### src/rtl/uart_msg_sequencer.sv
// Drives the byte-level UART TX with an "LED:bbbb" status line on every accepted trigger.
// Counts triggers dropped while a line is in flight and aborts a line whose byte stalls too long.
module uart_msg_sequencer #(
  parameter int unsigned USE_CRLF       = 1,
  parameter int unsigned TIMEOUT_CYCLES = 1_000_000
) (
  input  logic       clk,
  input  logic       reset,
  input  logic       tx_start,
  input  logic [3:0] led_state,
  input  logic       tx_ready,
  output logic       tx_valid,
  output logic [7:0] tx_data,
  output logic       seq_busy,
  output logic       line_done,
  output logic       timeout_err,
  output logic [7:0] overrun_cnt
);

  localparam int unsigned CW       = (TIMEOUT_CYCLES > 2) ? $clog2(TIMEOUT_CYCLES) : 1;
  localparam logic [CW-1:0] LIMIT  = CW'(TIMEOUT_CYCLES - 1);
  localparam logic [3:0]    LAST   = (USE_CRLF != 0) ? 4'd9 : 4'd8;

  typedef enum logic [1:0] {IDLE, SEND, DONE} state_t;

  state_t        state, state_nxt;
  logic [3:0]    idx, idx_nxt;
  logic [3:0]    snap, snap_nxt;
  logic [CW-1:0] tcnt, tcnt_nxt;
  logic          terr_nxt;
  logic [7:0]    ovr_nxt;
  logic [7:0]    byte_sel;

  always_ff @(posedge clk or negedge reset) begin
    if (!reset) begin
      state       <= IDLE;
      idx         <= '0;
      snap        <= '0;
      tcnt        <= '0;
      timeout_err <= 1'b0;
      overrun_cnt <= '0;
    end else begin
      state       <= state_nxt;
      idx         <= idx_nxt;
      snap        <= snap_nxt;
      tcnt        <= tcnt_nxt;
      timeout_err <= terr_nxt;
      overrun_cnt <= ovr_nxt;
    end
  end

  always_comb begin
    state_nxt = state;
    idx_nxt   = idx;
    snap_nxt  = snap;
    tcnt_nxt  = tcnt;
    terr_nxt  = timeout_err;
    tx_valid  = 1'b0;
    line_done = 1'b0;
    case (state)
      IDLE: begin
        if (tx_start) begin
          snap_nxt  = led_state;
          idx_nxt   = '0;
          tcnt_nxt  = '0;
          terr_nxt  = 1'b0;
          state_nxt = SEND;
        end
      end
      SEND: begin
        tx_valid = 1'b1;
        // A transfer on the limit cycle wins over the timeout.
        if (tx_ready) begin
          tcnt_nxt = '0;
          if (idx == LAST) state_nxt = DONE;
          else             idx_nxt   = idx + 4'd1;
        end else if (tcnt == LIMIT) begin
          terr_nxt  = 1'b1;
          state_nxt = IDLE;
        end else begin
          tcnt_nxt = tcnt + 1'b1;
        end
      end
      DONE: begin
        line_done = 1'b1;
        state_nxt = IDLE;
      end
      default: state_nxt = IDLE;
    endcase
  end

  always_comb begin
    ovr_nxt = overrun_cnt;
    if (tx_start && (state != IDLE) && (overrun_cnt != '1)) ovr_nxt = overrun_cnt + 8'd1;
  end

  always_comb begin
    byte_sel = '0;
    case (idx)
      4'd0: byte_sel = 8'h4C;
      4'd1: byte_sel = 8'h45;
      4'd2: byte_sel = 8'h44;
      4'd3: byte_sel = 8'h3A;
      4'd4: byte_sel = {7'b0011000, snap[3]};
      4'd5: byte_sel = {7'b0011000, snap[2]};
      4'd6: byte_sel = {7'b0011000, snap[1]};
      4'd7: byte_sel = {7'b0011000, snap[0]};
      4'd8: byte_sel = (USE_CRLF != 0) ? 8'h0D : 8'h0A;
      4'd9: byte_sel = 8'h0A;
      default: byte_sel = '0;
    endcase
  end

  assign tx_data  = tx_valid ? byte_sel : '0;
  assign seq_busy = (state != IDLE);

endmodule
### config.mk
export PLATFORM = ihp-sg13g2
export DESIGN_NAME = uart_msg_sequencer
export DESIGN_NICKNAME = d
export VERILOG_FILES = /design/src/rtl/uart_msg_sequencer.sv
export SDC_FILE = /design/constraint.sdc
export NUM_CORES = 1
export LEC_CHECK = 0
export BUFFER_PORTS_ARGS = -buffer_cell sg13g2_buf_2
export CORE_MARGIN = 17
export CORE_UTILIZATION = 45
export CTS_CLUSTER_DIAMETER = 100
export DETAILED_ROUTE_END_ITERATION = 8
export GPL_ROUTABILITY_DRIVEN = 0
export PLACE_DENSITY = 0.65
export SLEW_MARGIN = 10
export SYNTH_ARGS = -nofsm -noshare
export SYNTH_HDL_FRONTEND = slang
export SYNTH_SLANG_ARGS = --single-unit
export TNS_END_PERCENT = 30
### constraint.sdc
create_clock -name clk -period 1.5 [get_ports clk]
set_input_delay 0.225 -clock clk [delete_from_list [all_inputs] [get_ports clk]]
set_output_delay 0.225 -clock clk [all_outputs]
set_load 0.02 [all_outputs]
# After elaboration in Yosys (flattened, before gate mapping)
# Cells that the tools add are included.
[op_classes] n_reduce_logical=11 eq_ne=21 muxes=21 add_sub_neg=3
[op_table] operator="7-bit one-hot mux with 10 select lines" n=1
[op_table] operator="20-bit two-way mux" n=3
[op_table] operator="20-bit one-hot mux with 2 select lines" n=1
[op_table] operator="20-bit by 1-bit adder with 20-bit output (second input constant)" n=1
[op_table] operator="20-bit == test (second input constant)" n=1
[op_table] operator="4-bit by 3-bit == test with 1-bit output (second input constant)" n=4
[op_table] operator="4-bit two-way mux" n=3
[op_table] operator="2-bit inequality test (second input constant)" n=5
[op_table] operator="3-bit inequality test (second input constant)" n=3
[op_table] operator="8-bit by 1-bit adder with 8-bit output (second input constant)" n=1
[op_table] operator="4-bit by 2-bit == test with 1-bit output (second input constant)" n=2
[op_table] operator="4-bit == test (second input constant)" n=2
[op_table] operator="2-bit two-way mux" n=4
[op_table] operator="8-bit two-way mux" n=1
[op_table] operator="8-bit inequality test (second input constant)" n=1
[op_table] operator="4-bit one-hot mux with 2 select lines" n=1
[op_table] operator="4-bit AND reduction" n=2
[op_table] operator="3-bit AND reduction" n=2
[op_table] operator="1-bit two-way mux" n=5
[op_table] operator="4-bit by 1-bit adder with 4-bit output (second input constant)" n=1
[op_table] operator="4-bit by 1-bit == test with 1-bit output (second input constant)" n=1
[op_table] operator="4-bit zero test" n=1
[op_table] operator="2-bit one-hot mux with 2 select lines" n=1
[op_table] operator="2-bit nonzero test" n=2
[op_table] operator="6 further kinds" n=7
[word_totals] reg_bits=39 out_inout_bits=20

# Depth between registers and ports, before layout
# Gate-level depths: netlist of the first run.
[logic_depth] depth_word=4 mapped_depth=7 depth_no_buf=5

# Worst setup path before layout of the first run
# Ideal clock, no wire load.
[synth_timing] kind="flip-flop to output port" start="register state[1]" end="output port tx_data[5]" required_ns=1.275 stages_incl_launch_ff=5 t_arrival_ns=0.958 slack_ns=0.317 n_path_buf=2 path_cell_list="dfrbpq_1 nand2b_1 buf_1 nor3_1 buf_1"
[synth_between] elab_chain_cells=3
[synth_rtl] element="start, declared" line="26" rtl="state_t state, state_nxt;"
[synth_rtl] element="start signal, assigned" line="43" rtl="state <= state_nxt;"
[synth_rtl] element="2-bit by 1-bit == test with 1-bit output" line="60" rtl="case (state)"
[synth_rtl] element="1-bit two-way mux" line="60"
[synth_rtl] element="8-bit two-way mux" line="114" rtl="assign tx_data = tx_valid ? byte_sel : '0;"
[synth_rtl] element="end, declared" line="13" rtl="output logic [7:0] tx_data,"
# Every way passes these cells.

# Final worst setup path of the first run
[layout_timing] start="register idx[0]" end="output port tx_data[3]"
[layout_between] elab_chain_cells=3 elab_cells_between_ends=12
[layout_rtl] element="start, declared" line="27" rtl="logic [3:0] idx, idx_nxt;"
[layout_rtl] element="start signal, assigned" line="44" rtl="idx <= idx_nxt;"
[layout_rtl] element="4-bit == test, or another cell as far along" line="99" rtl="case (idx)"
[layout_rtl] element="7-bit one-hot mux with 10 select lines *" line="99"
[layout_rtl] element="8-bit two-way mux *" line="114"
# Mark *: on every way between the ends. The rest lies on a longest branch, timed or not.

==> results of run 1 <==
[repair_timing]
action	4_1_cts	5_1_grt
setup endpoints to repair	0	9
setup buffers	0	1
gates resized for setup	0	2
[final cells by class]
cell class	count	area share, %
clock buffers	9	2.96
tie cells	1	0.165
flip-flops and latches	39	43.4
clock inverters	1	0.123
multi-input cells	175	42.7
repair buffers	50	9.42
inverters	10	1.23
[metal layers]
metal / vias up / routed length [µm]
Metal1: 960 / -
Metal2: 815 / 3680
Metal3: 5 / 2900
Metal4: 0 / 31
Metal5: - / 0
[synth_stat cells (6+ instances only)]
library cell,n
dfrbpq_1,39
o21ai_1,21
nand2_1,20
a21oi_1,15
nand3_1,13
nor2_1,13
buf_1,11
nand4_1,11
inv_1,10
or3_2,8
a21oi_2,7
xnor2_1,7
mux2_1,6
xor2_1,6
[registers in the layout (all words and copies together), names as in the netlist]
register / cells
timeout_err: 1
overrun_cnt: 8
state: 2
tcnt: 20
snap: 4
idx: 4
[placed cells by master, fill, tap and decap left out, types with 6 or more instances in the layout]
cell type  instances
buf_1             21
or3_2              8
nand3_1           13
xor2_1             6
a21oi_2            7
dfrbpq_1          38
o21ai_1           21
nand2_1           20
a21oi_1           15
buf_2             29
mux2_1             6
nand4_1           11
buf_4              9
inv_1             11
xnor2_1            7
nor2_1            13
[power by group]
group	internal (mW)	switching (mW)
Combinational	0.419	0.548
Sequential	1.71	0.152
Clock	0.222	0.229
Total	2.35	0.929
[worst min-delay path by stage]
| stage | end | slack [ps] |
|---|---|---|
| 2_1_floorplan | tcnt[19] | 290 |
| 3_3_place_gp | overrun_cnt[3] | 280 |
| 3_5_place_dp | overrun_cnt[3] | 290 |
| 4_1_cts | overrun_cnt[2] | 150 |
| 5_1_grt | overrun_cnt[2] | 140 |
| 6_report | overrun_cnt[2] | 160 |
[worst register-to-register path, stage by stage (launching register included)]
cell,delay (ps)
dfrbpq_1,210
nor4_2,160
nand4_1,200
nor4_2,240
buf_1,220
or3_2,150
a21oi_2,50
[logic make-up after synthesis]
kind of cell / Yosys count
simple gates: 110
compound gates: 46
mux: 6
flops: 39
buf+inv: 24
other cells: 1
xor+xnor: 13
[stage by stage]
| stage | worst slack, ps | utilization, % | hold WS [ps] | instance area, µm² | instances |
|---|---|---|---|---|---|
| 2_1_floorplan | 317 | - | 288 | 3990 | 239 |
| 3_3_place_gp | 160 | 50.2 | 282 | 4260 | 274 |
| 3_5_place_dp | 113 | 50.2 | 293 | 4260 | 274 |
| 4_1_cts | 72.0 | 51.8 | 154 | 4400 | 284 |
| 5_1_grt | 3.29 | 51.9 | 135 | 4410 | 285 |
| 6_report | 137 | 51.9 | 165 | 4410 | 285 |
==> out/metrics.yaml, run 1 <==
antenna_found_initial: 0
setup_violations: 0
wl_mm: 6.61
crit_end: "tx_data[3]"
grt_pass1_vias: 1882
synth_area_leaders: "dfrbpq_1 (48%), o21ai_1 (4.8%), nand2_1 (3.6%)"
busiest_layer: "Metal2"
via_per_inst: 6.25
core_area_um2: 8490
io_buffers: 26
setup_tns_ps: 0
start_util_pct: 47.0
cp_num_cells: 6
fin_nets: 294
drv_fanout: 0
crit_family: "buffers and inverters"
r2r-end: "tcnt[0]"
syn-mean-instance-area_um2: 16.7
die_w_um: 128
synth.largest_area_cell: "dfrbpq_1"
cellLeakagePower_nw: 274
num_rows: 24
power.density_nw_per_um2: 744
startpoint_type: "register"
final-max-slew-violation-count: 0
synth_cell_types: 33
finClkSkew_ps: 5.91
max_stage_delay_ps: 240
r2r_slack_ps: 150
cts.sinks: 39
irDropWorstVdd_uv: 7150
well_tap_count: 0
worst_slew_margin_rel_pct: 90.3
total_power_mw: 3.28
netlist.area_leader.share_pct: 47.9
cp.required_ps: 1270
insertedDiodeCount: 0
register_area_um2: 1910
htree_levels: 3
max_freq_ghz: 0.734
muxShareOfSynthArea_pct: 2.73
synth_nets: 247
yosys.area_share.simple_pct: 28.0
min_period_ps: 1360
num-fill-cells: 486
metal2_usage_pct: 15.3
cts_tree: "done"
via_count: 1780
root_buffer: "buf_4"
grt.metal3_usage_pct: 9.40
dr.pass1.iters: 4
io_pins: 28
drt-wirelength-per-cell_um: 23.2
globalRouteOverflowTotal: 0
syn_inst: 239
die-area_um2: 16400
grt_max_degree: 9
clk_pin_slew_ps: 40
hold_viol: 0
synth-compound-area-share_pct: 11.7
crit_slowest_cell: "dfrbpq_1"
synth_xor_area_share_pct: 4.73
crit_path_start: "idx[0]"
yosysSeqAreaShare_pct: 47.9
period_share_pct: 90.9
metal4_usage_pct: 0
yosys_most_used_dff: "dfrbpq_1"
r2r_cells: 6
syn2layout_area_growth_pct: 10.5
drt_iter0_drc: 110
synthesis.area_um2: 3990
worst_slew_pin_slew_ps: 243
synth.ff_latch_count: 39
path_class: "register to output pin"
hold_buffers: 0
multiInputGateArea_um2: 1880
drv_cap: 0
grt.total_usage_pct: 5.99
end_kind: "output pin"
cts-buffers-inserted: 9
ctsLongestPathBuffers: 2
drcViolationCount: 0
clkLatencyLatePin_ps: 230
cp_max_fo: 7
arrival_ps: 1140
crit_chain: "buf_1 > inv_1 > nor2_1 > xnor2_1 > and2_1 > buf_2"
rsz0062_at_grt: "false"
synth_warnings: 1
ant_nets: 0
r2r-start: "tcnt[6]"
outcome: "complete, no violations"
synth_comb_area_leader: "simple AND/OR/NAND/NOR gates"
layout-drive-gt1-share_pct: 21.4
grt_pass1_wl_mm: 11.0
die_h_um: 128
crit_buf_inv: 3
hold_path_class: "input pin to asynchronous set/reset pin"
hpwlAfterDp_mm: 5.01
(Power assumes the default switching activity.)
==> run 2: changes to the inputs <==
Settings changed: CELL_PAD_IN_SITES_DETAIL_PLACEMENT from default to 0, CELL_PAD_IN_SITES_GLOBAL_PLACEMENT from default to 1, CORE_UTILIZATION 45 to 36, PLACE_DENSITY 0.65 to default, PLACE_DENSITY_LB_ADDON from default to 0.1.
==> run 2 against run 1 <==
Against the previous run: clock-buffer cell count did not move; clock skew is 0.87 ps lower; die area is 18% higher; clock power rose by 1%; first-iteration DRC count decreased by 22%; cell count is 1.8% lower; sequential cell count unchanged.
==> out/metrics.yaml, run 2 (synthesis results as in run 1) <==
crit_buf_inv: 1
place_area_um2: 4230
final-max-slew-violation-count: 0
grt.total_usage_pct: 5.25
core_area_um2: 10700
cts-buffers-inserted: 9
grt_max_degree: 9
cts-resized-gates: 0
max_stage_delay_ps: 280
start_util_pct: 37.4
fin_nets: 289
postCtsSetupBuffers: 0
hpwlAfterDp_mm: 5.23
place_inst: 270
rsz0062_at_grt: "false"
layout-drive-gt1-share_pct: 20.7
via_count: 1785
end_kind: "register"
clkLatencyLatePin_ps: 230
cts.sinks: 39
r2r_slack_ps: 130
io_pins: 28
cts_tree: "done"
whs_ps: 189
die_w_um: 139
power.density_nw_per_um2: 747
critPathMostFrequentCell: "nor4_2"
setup_violations: 0
largest_reg_flops: 20
num_rows: 27
htree_levels: 3
dr.pass1.iters: 4
period_share_pct: 91.0
io_buffers: 26
globalRouteOverflowTotal: 0
clk_pin_slew_ps: 40
dr.max_layer_used: "Metal4"
largestRegisters: "tcnt x20, overrun_cnt x8"
irDropWorstVdd_uv: 7810
grt_pass1_wl_mm: 11.5
die_h_um: 139
multiInputGateArea_um2: 1890
crit_slowest_cell: "nand4_1"
max_freq_ghz: 0.732
hold_path_class: "input pin to register"
antenna_found_initial: 0
ant_nets: 0
cp_max_fo: 7
instances_no_fill: 280
cellLeakagePower_nw: 408
min_period_ps: 1370
grt_pass1_vias: 1904
ctsLongestPathBuffers: 2
total_power_mw: 3.27
final_util_pct: 40.9
mostFrequentLayoutCell: "dfrbpq_1"
hold_viol: 0
drv_fanout: 0
num-fill-cells: 685
crit_family: "simple AND/OR/NAND/NOR gates"
wl_mm: 6.99
drcViolationCount: 0
worst_slack_ps: 134
insertedDiodeCount: 0
final_cell_mix: "dfrbpq_1 (39), buf_2 (26), o21ai_1 (21), nand2_1 (20), buf_1 (19)"
path_class: "register to register"
register_area_um2: 1910
worst_slew_margin_rel_pct: 89.3
regMostFlops: "tcnt"
syn2layout_area_growth_pct: 9.50
setup_tns_ps: 0
wl_metal3_mm: 3.37
drt-wirelength-per-cell_um: 24.9
root_buffer: "buf_4"
die-area_um2: 19400
drt_iter0_drc: 86
startpoint_type: "register"
arrival_ps: 1470
design_area_um2: 4370
wl_metal2_mm: 3.59
hold_buffers: 0
worst_slew_pin_slew_ps: 268
drv_cap: 0
outcome: "complete, no violations"
crit_chain: "nor4_2 > nand4_1 > nor4_2 > buf_1 > or3_2 > a21oi_2"
via_per_inst: 6.38
place_ws_ps: 124
finClkSkew_ps: 5.04
dr_wl_metal4_um: 29
cp.required_ps: 1600
well_tap_count: 0
-- run 2: power by group --
| part | switching, mW | internal [mW] | total, mW |
|---|---|---|---|
| registers | 0.149 | 1.71 | 1.86 |
| logic | 0.542 | 0.410 | 0.952 |
| clock network | 0.235 | 0.222 | 0.457 |
-- run 2: path summary, 6_finish.rpt --
kind                       cells after the start             end           start
min in group asynchronous                      1         tcnt[6]           reset
hold / removal                                 2         snap[0]    led_state[0]
max in group asynchronous                      2         tcnt[9]           reset
setup / recovery                               6         tcnt[3]         tcnt[6]
setup reg to reg                               6         tcnt[3]         tcnt[6]
hold reg to reg                                1  overrun_cnt[3]  overrun_cnt[3]
-- run 2: layout make-up --
cell class              instances  share of cell area (%)
multi-input cells             175                    43.2
inverters                      10                    1.25
clock inverters                 1                   0.125
flip-flops and latches         39                    43.7
clock buffers                   9                    2.99
tie cells                       1                   0.166
repair buffers                 45                    8.55
-- run 2: metal layers --
layer	GRT usage, %	vias to the layer above
Metal1	-	949
Metal2	12.3	820
Metal3	9.03	16
Metal4	0	0
Metal5	0	-
==> run 3: changes to the inputs <==
Settings changed: BUFFER_PORTS_ARGS -buffer_cell sg13g2_buf_2 to -buffer_cell sg13g2_buf_1, CORE_MARGIN 17 to default.
==> run 3 against run 2 <==
Against the previous run: via count is essentially flat; setup slack got worse by 9.3 ps; clock skew grew 1.4 ps; final area grew 0.29%; register-to-register slack barely moved; largest cell class unchanged; first-iteration DRC count fell by 10%; global-route usage up 0.056 points; critical path type unchanged; sequential share of layout area shrank 0.13 points; critical endpoint unchanged; clock-buffer cell count unchanged.
==> out/metrics.yaml, run 3 (synthesis results as in run 1) <==
arrival_ps: 1480
worst_slew_pin_slew_ps: 288
cts-resized-gates: 0
max_freq_ghz: 0.727
period_share_pct: 91.7
r2r_slack_ps: 120
die_w_um: 140
power.density_nw_per_um2: 733
layout-drive-gt1-share_pct: 11.5
path_class: "register to register"
whs_ps: 181
grt_pass1_vias: 1913
fin_nets: 297
drv_cap: 0
root_buffer: "buf_4"
clk_pin_slew_ps: 40
core_area_um2: 10700
grt.metal3_usage_pct: 9.05
place_ws_ps: 127
final_cell_mix: "buf_1 (52), dfrbpq_1 (39), o21ai_1 (21), nand2_1 (20), a21oi_1 (15)"
start_util_pct: 37.4
drt_iter0_drc: 77
die_h_um: 140
final_util_pct: 41.0
grt_pass1_wl_mm: 11.7
cts-buffers-inserted: 9
via_per_inst: 6.20
end_kind: "register"
regMostFlops: "tcnt"
hold_buffers: 0
wl_mm: 6.98
final-max-slew-violation-count: 0
mostFrequentLayoutCell: "buf_1"
cp.required_ps: 1600
htree_levels: 3
hpwlAfterDp_mm: 5.28
ant_nets: 0
clkLatencyLatePin_ps: 230
place_area_um2: 4240
drt-wirelength-per-cell_um: 24.2
finClkSkew_ps: 6.41
r2r_cells: 6
cts_tree: "done"
via_count: 1786
crit_slowest_cell: "nand4_1"
critPathMostFrequentCell: "nor4_2"
cts.sinks: 39
irDropWorstVdd_uv: 5310
ctsLongestPathBuffers: 2
io_buffers: 26
antenna_found_initial: 0
setup_tns_ps: 0
largestRegisters: "tcnt x20, overrun_cnt x8"
insertedDiodeCount: 0
setup_violations: 0
metal2_usage_pct: 12.6
die-area_um2: 19700
cp_max_fo: 8
drv_fanout: 0
min_period_ps: 1380
well_tap_count: 0
busiest_layer: "Metal2"
worst_slack_ps: 125
dr.pass1.iters: 4
io_pins: 28
min_path_cells: 2
drcViolationCount: 0
crit_chain: "nor4_2 > nand4_1 > nor4_2 > buf_1 > or3_2 > a21oi_2"
grt.total_usage_pct: 5.31
num_rows: 27
cellLeakagePower_nw: 408
syn2layout_area_growth_pct: 9.82
postCtsSetupBuffers: 0
outcome: "complete, no violations"
hold_path_class: "input pin to register"
hold_viol: 0
worst_slew_margin_rel_pct: 88.5
max_stage_delay_ps: 260
design_area_um2: 4380
rsz0062_at_grt: "false"
largest_reg_flops: 20
metal4_usage_pct: 0
globalRouteOverflowTotal: 0
startpoint_type: "register"
grt_max_degree: 9
[run 3: path summary, 6_finish.rpt]
path	startpoint	to
worst max-delay path	tcnt[6]	tcnt[3]
worst min register to register	overrun_cnt[3]	overrun_cnt[3]
worst min-delay path	led_state[2]	snap[2]
worst max register to register	tcnt[6]	tcnt[3]
min in group asynchronous	reset	tcnt[2]
max in group asynchronous	reset	state[0]
[run 3: per-layer routing]
metal   share of wire (%)  routed length (µm)  up-vias
Metal1                  -                   -      977
Metal3                 48                3370       13
Metal2                 51                3530      796
Metal5                  0                   0        -
Metal4                1.1                  78        0
[run 3: worst max-delay path, delay by kind of cell, from the launching register on]
family / cells / cell delay, ps
AOI/OAI and AO/OA: 1 / 50
buffers and inverters: 1 / 200
and+or+nand+nor: 4 / 790
DFF: 1 / 220
[run 3: final cells by class]
class,count,area [µm²]
fillers,676,6300
flip-flops and latches,39,1910
multi-input cells,175,1890
repair buffers,53,386
clock buffers,9,131
inverters,10,54.4
tie cells,1,7.26
clock inverters,1,5.44
[run 3: power by group]
part / switching (mW) / internal (mW)
clock network: 0.240 / 0.222
logic: 0.530 / 0.365
registers: 0.148 / 1.71
[run 3: metrics by stage]
| stage | total power [mW] | instances |
|---|---|---|
| after global routing | 3.41 | 288 |
| after CTS | 3.26 | 288 |
| final | 3.21 | 288 |
| after global placement | 2.79 | 278 |
| after floorplan | 2.51 | 239 |
| after detailed placement | 2.80 | 278 |
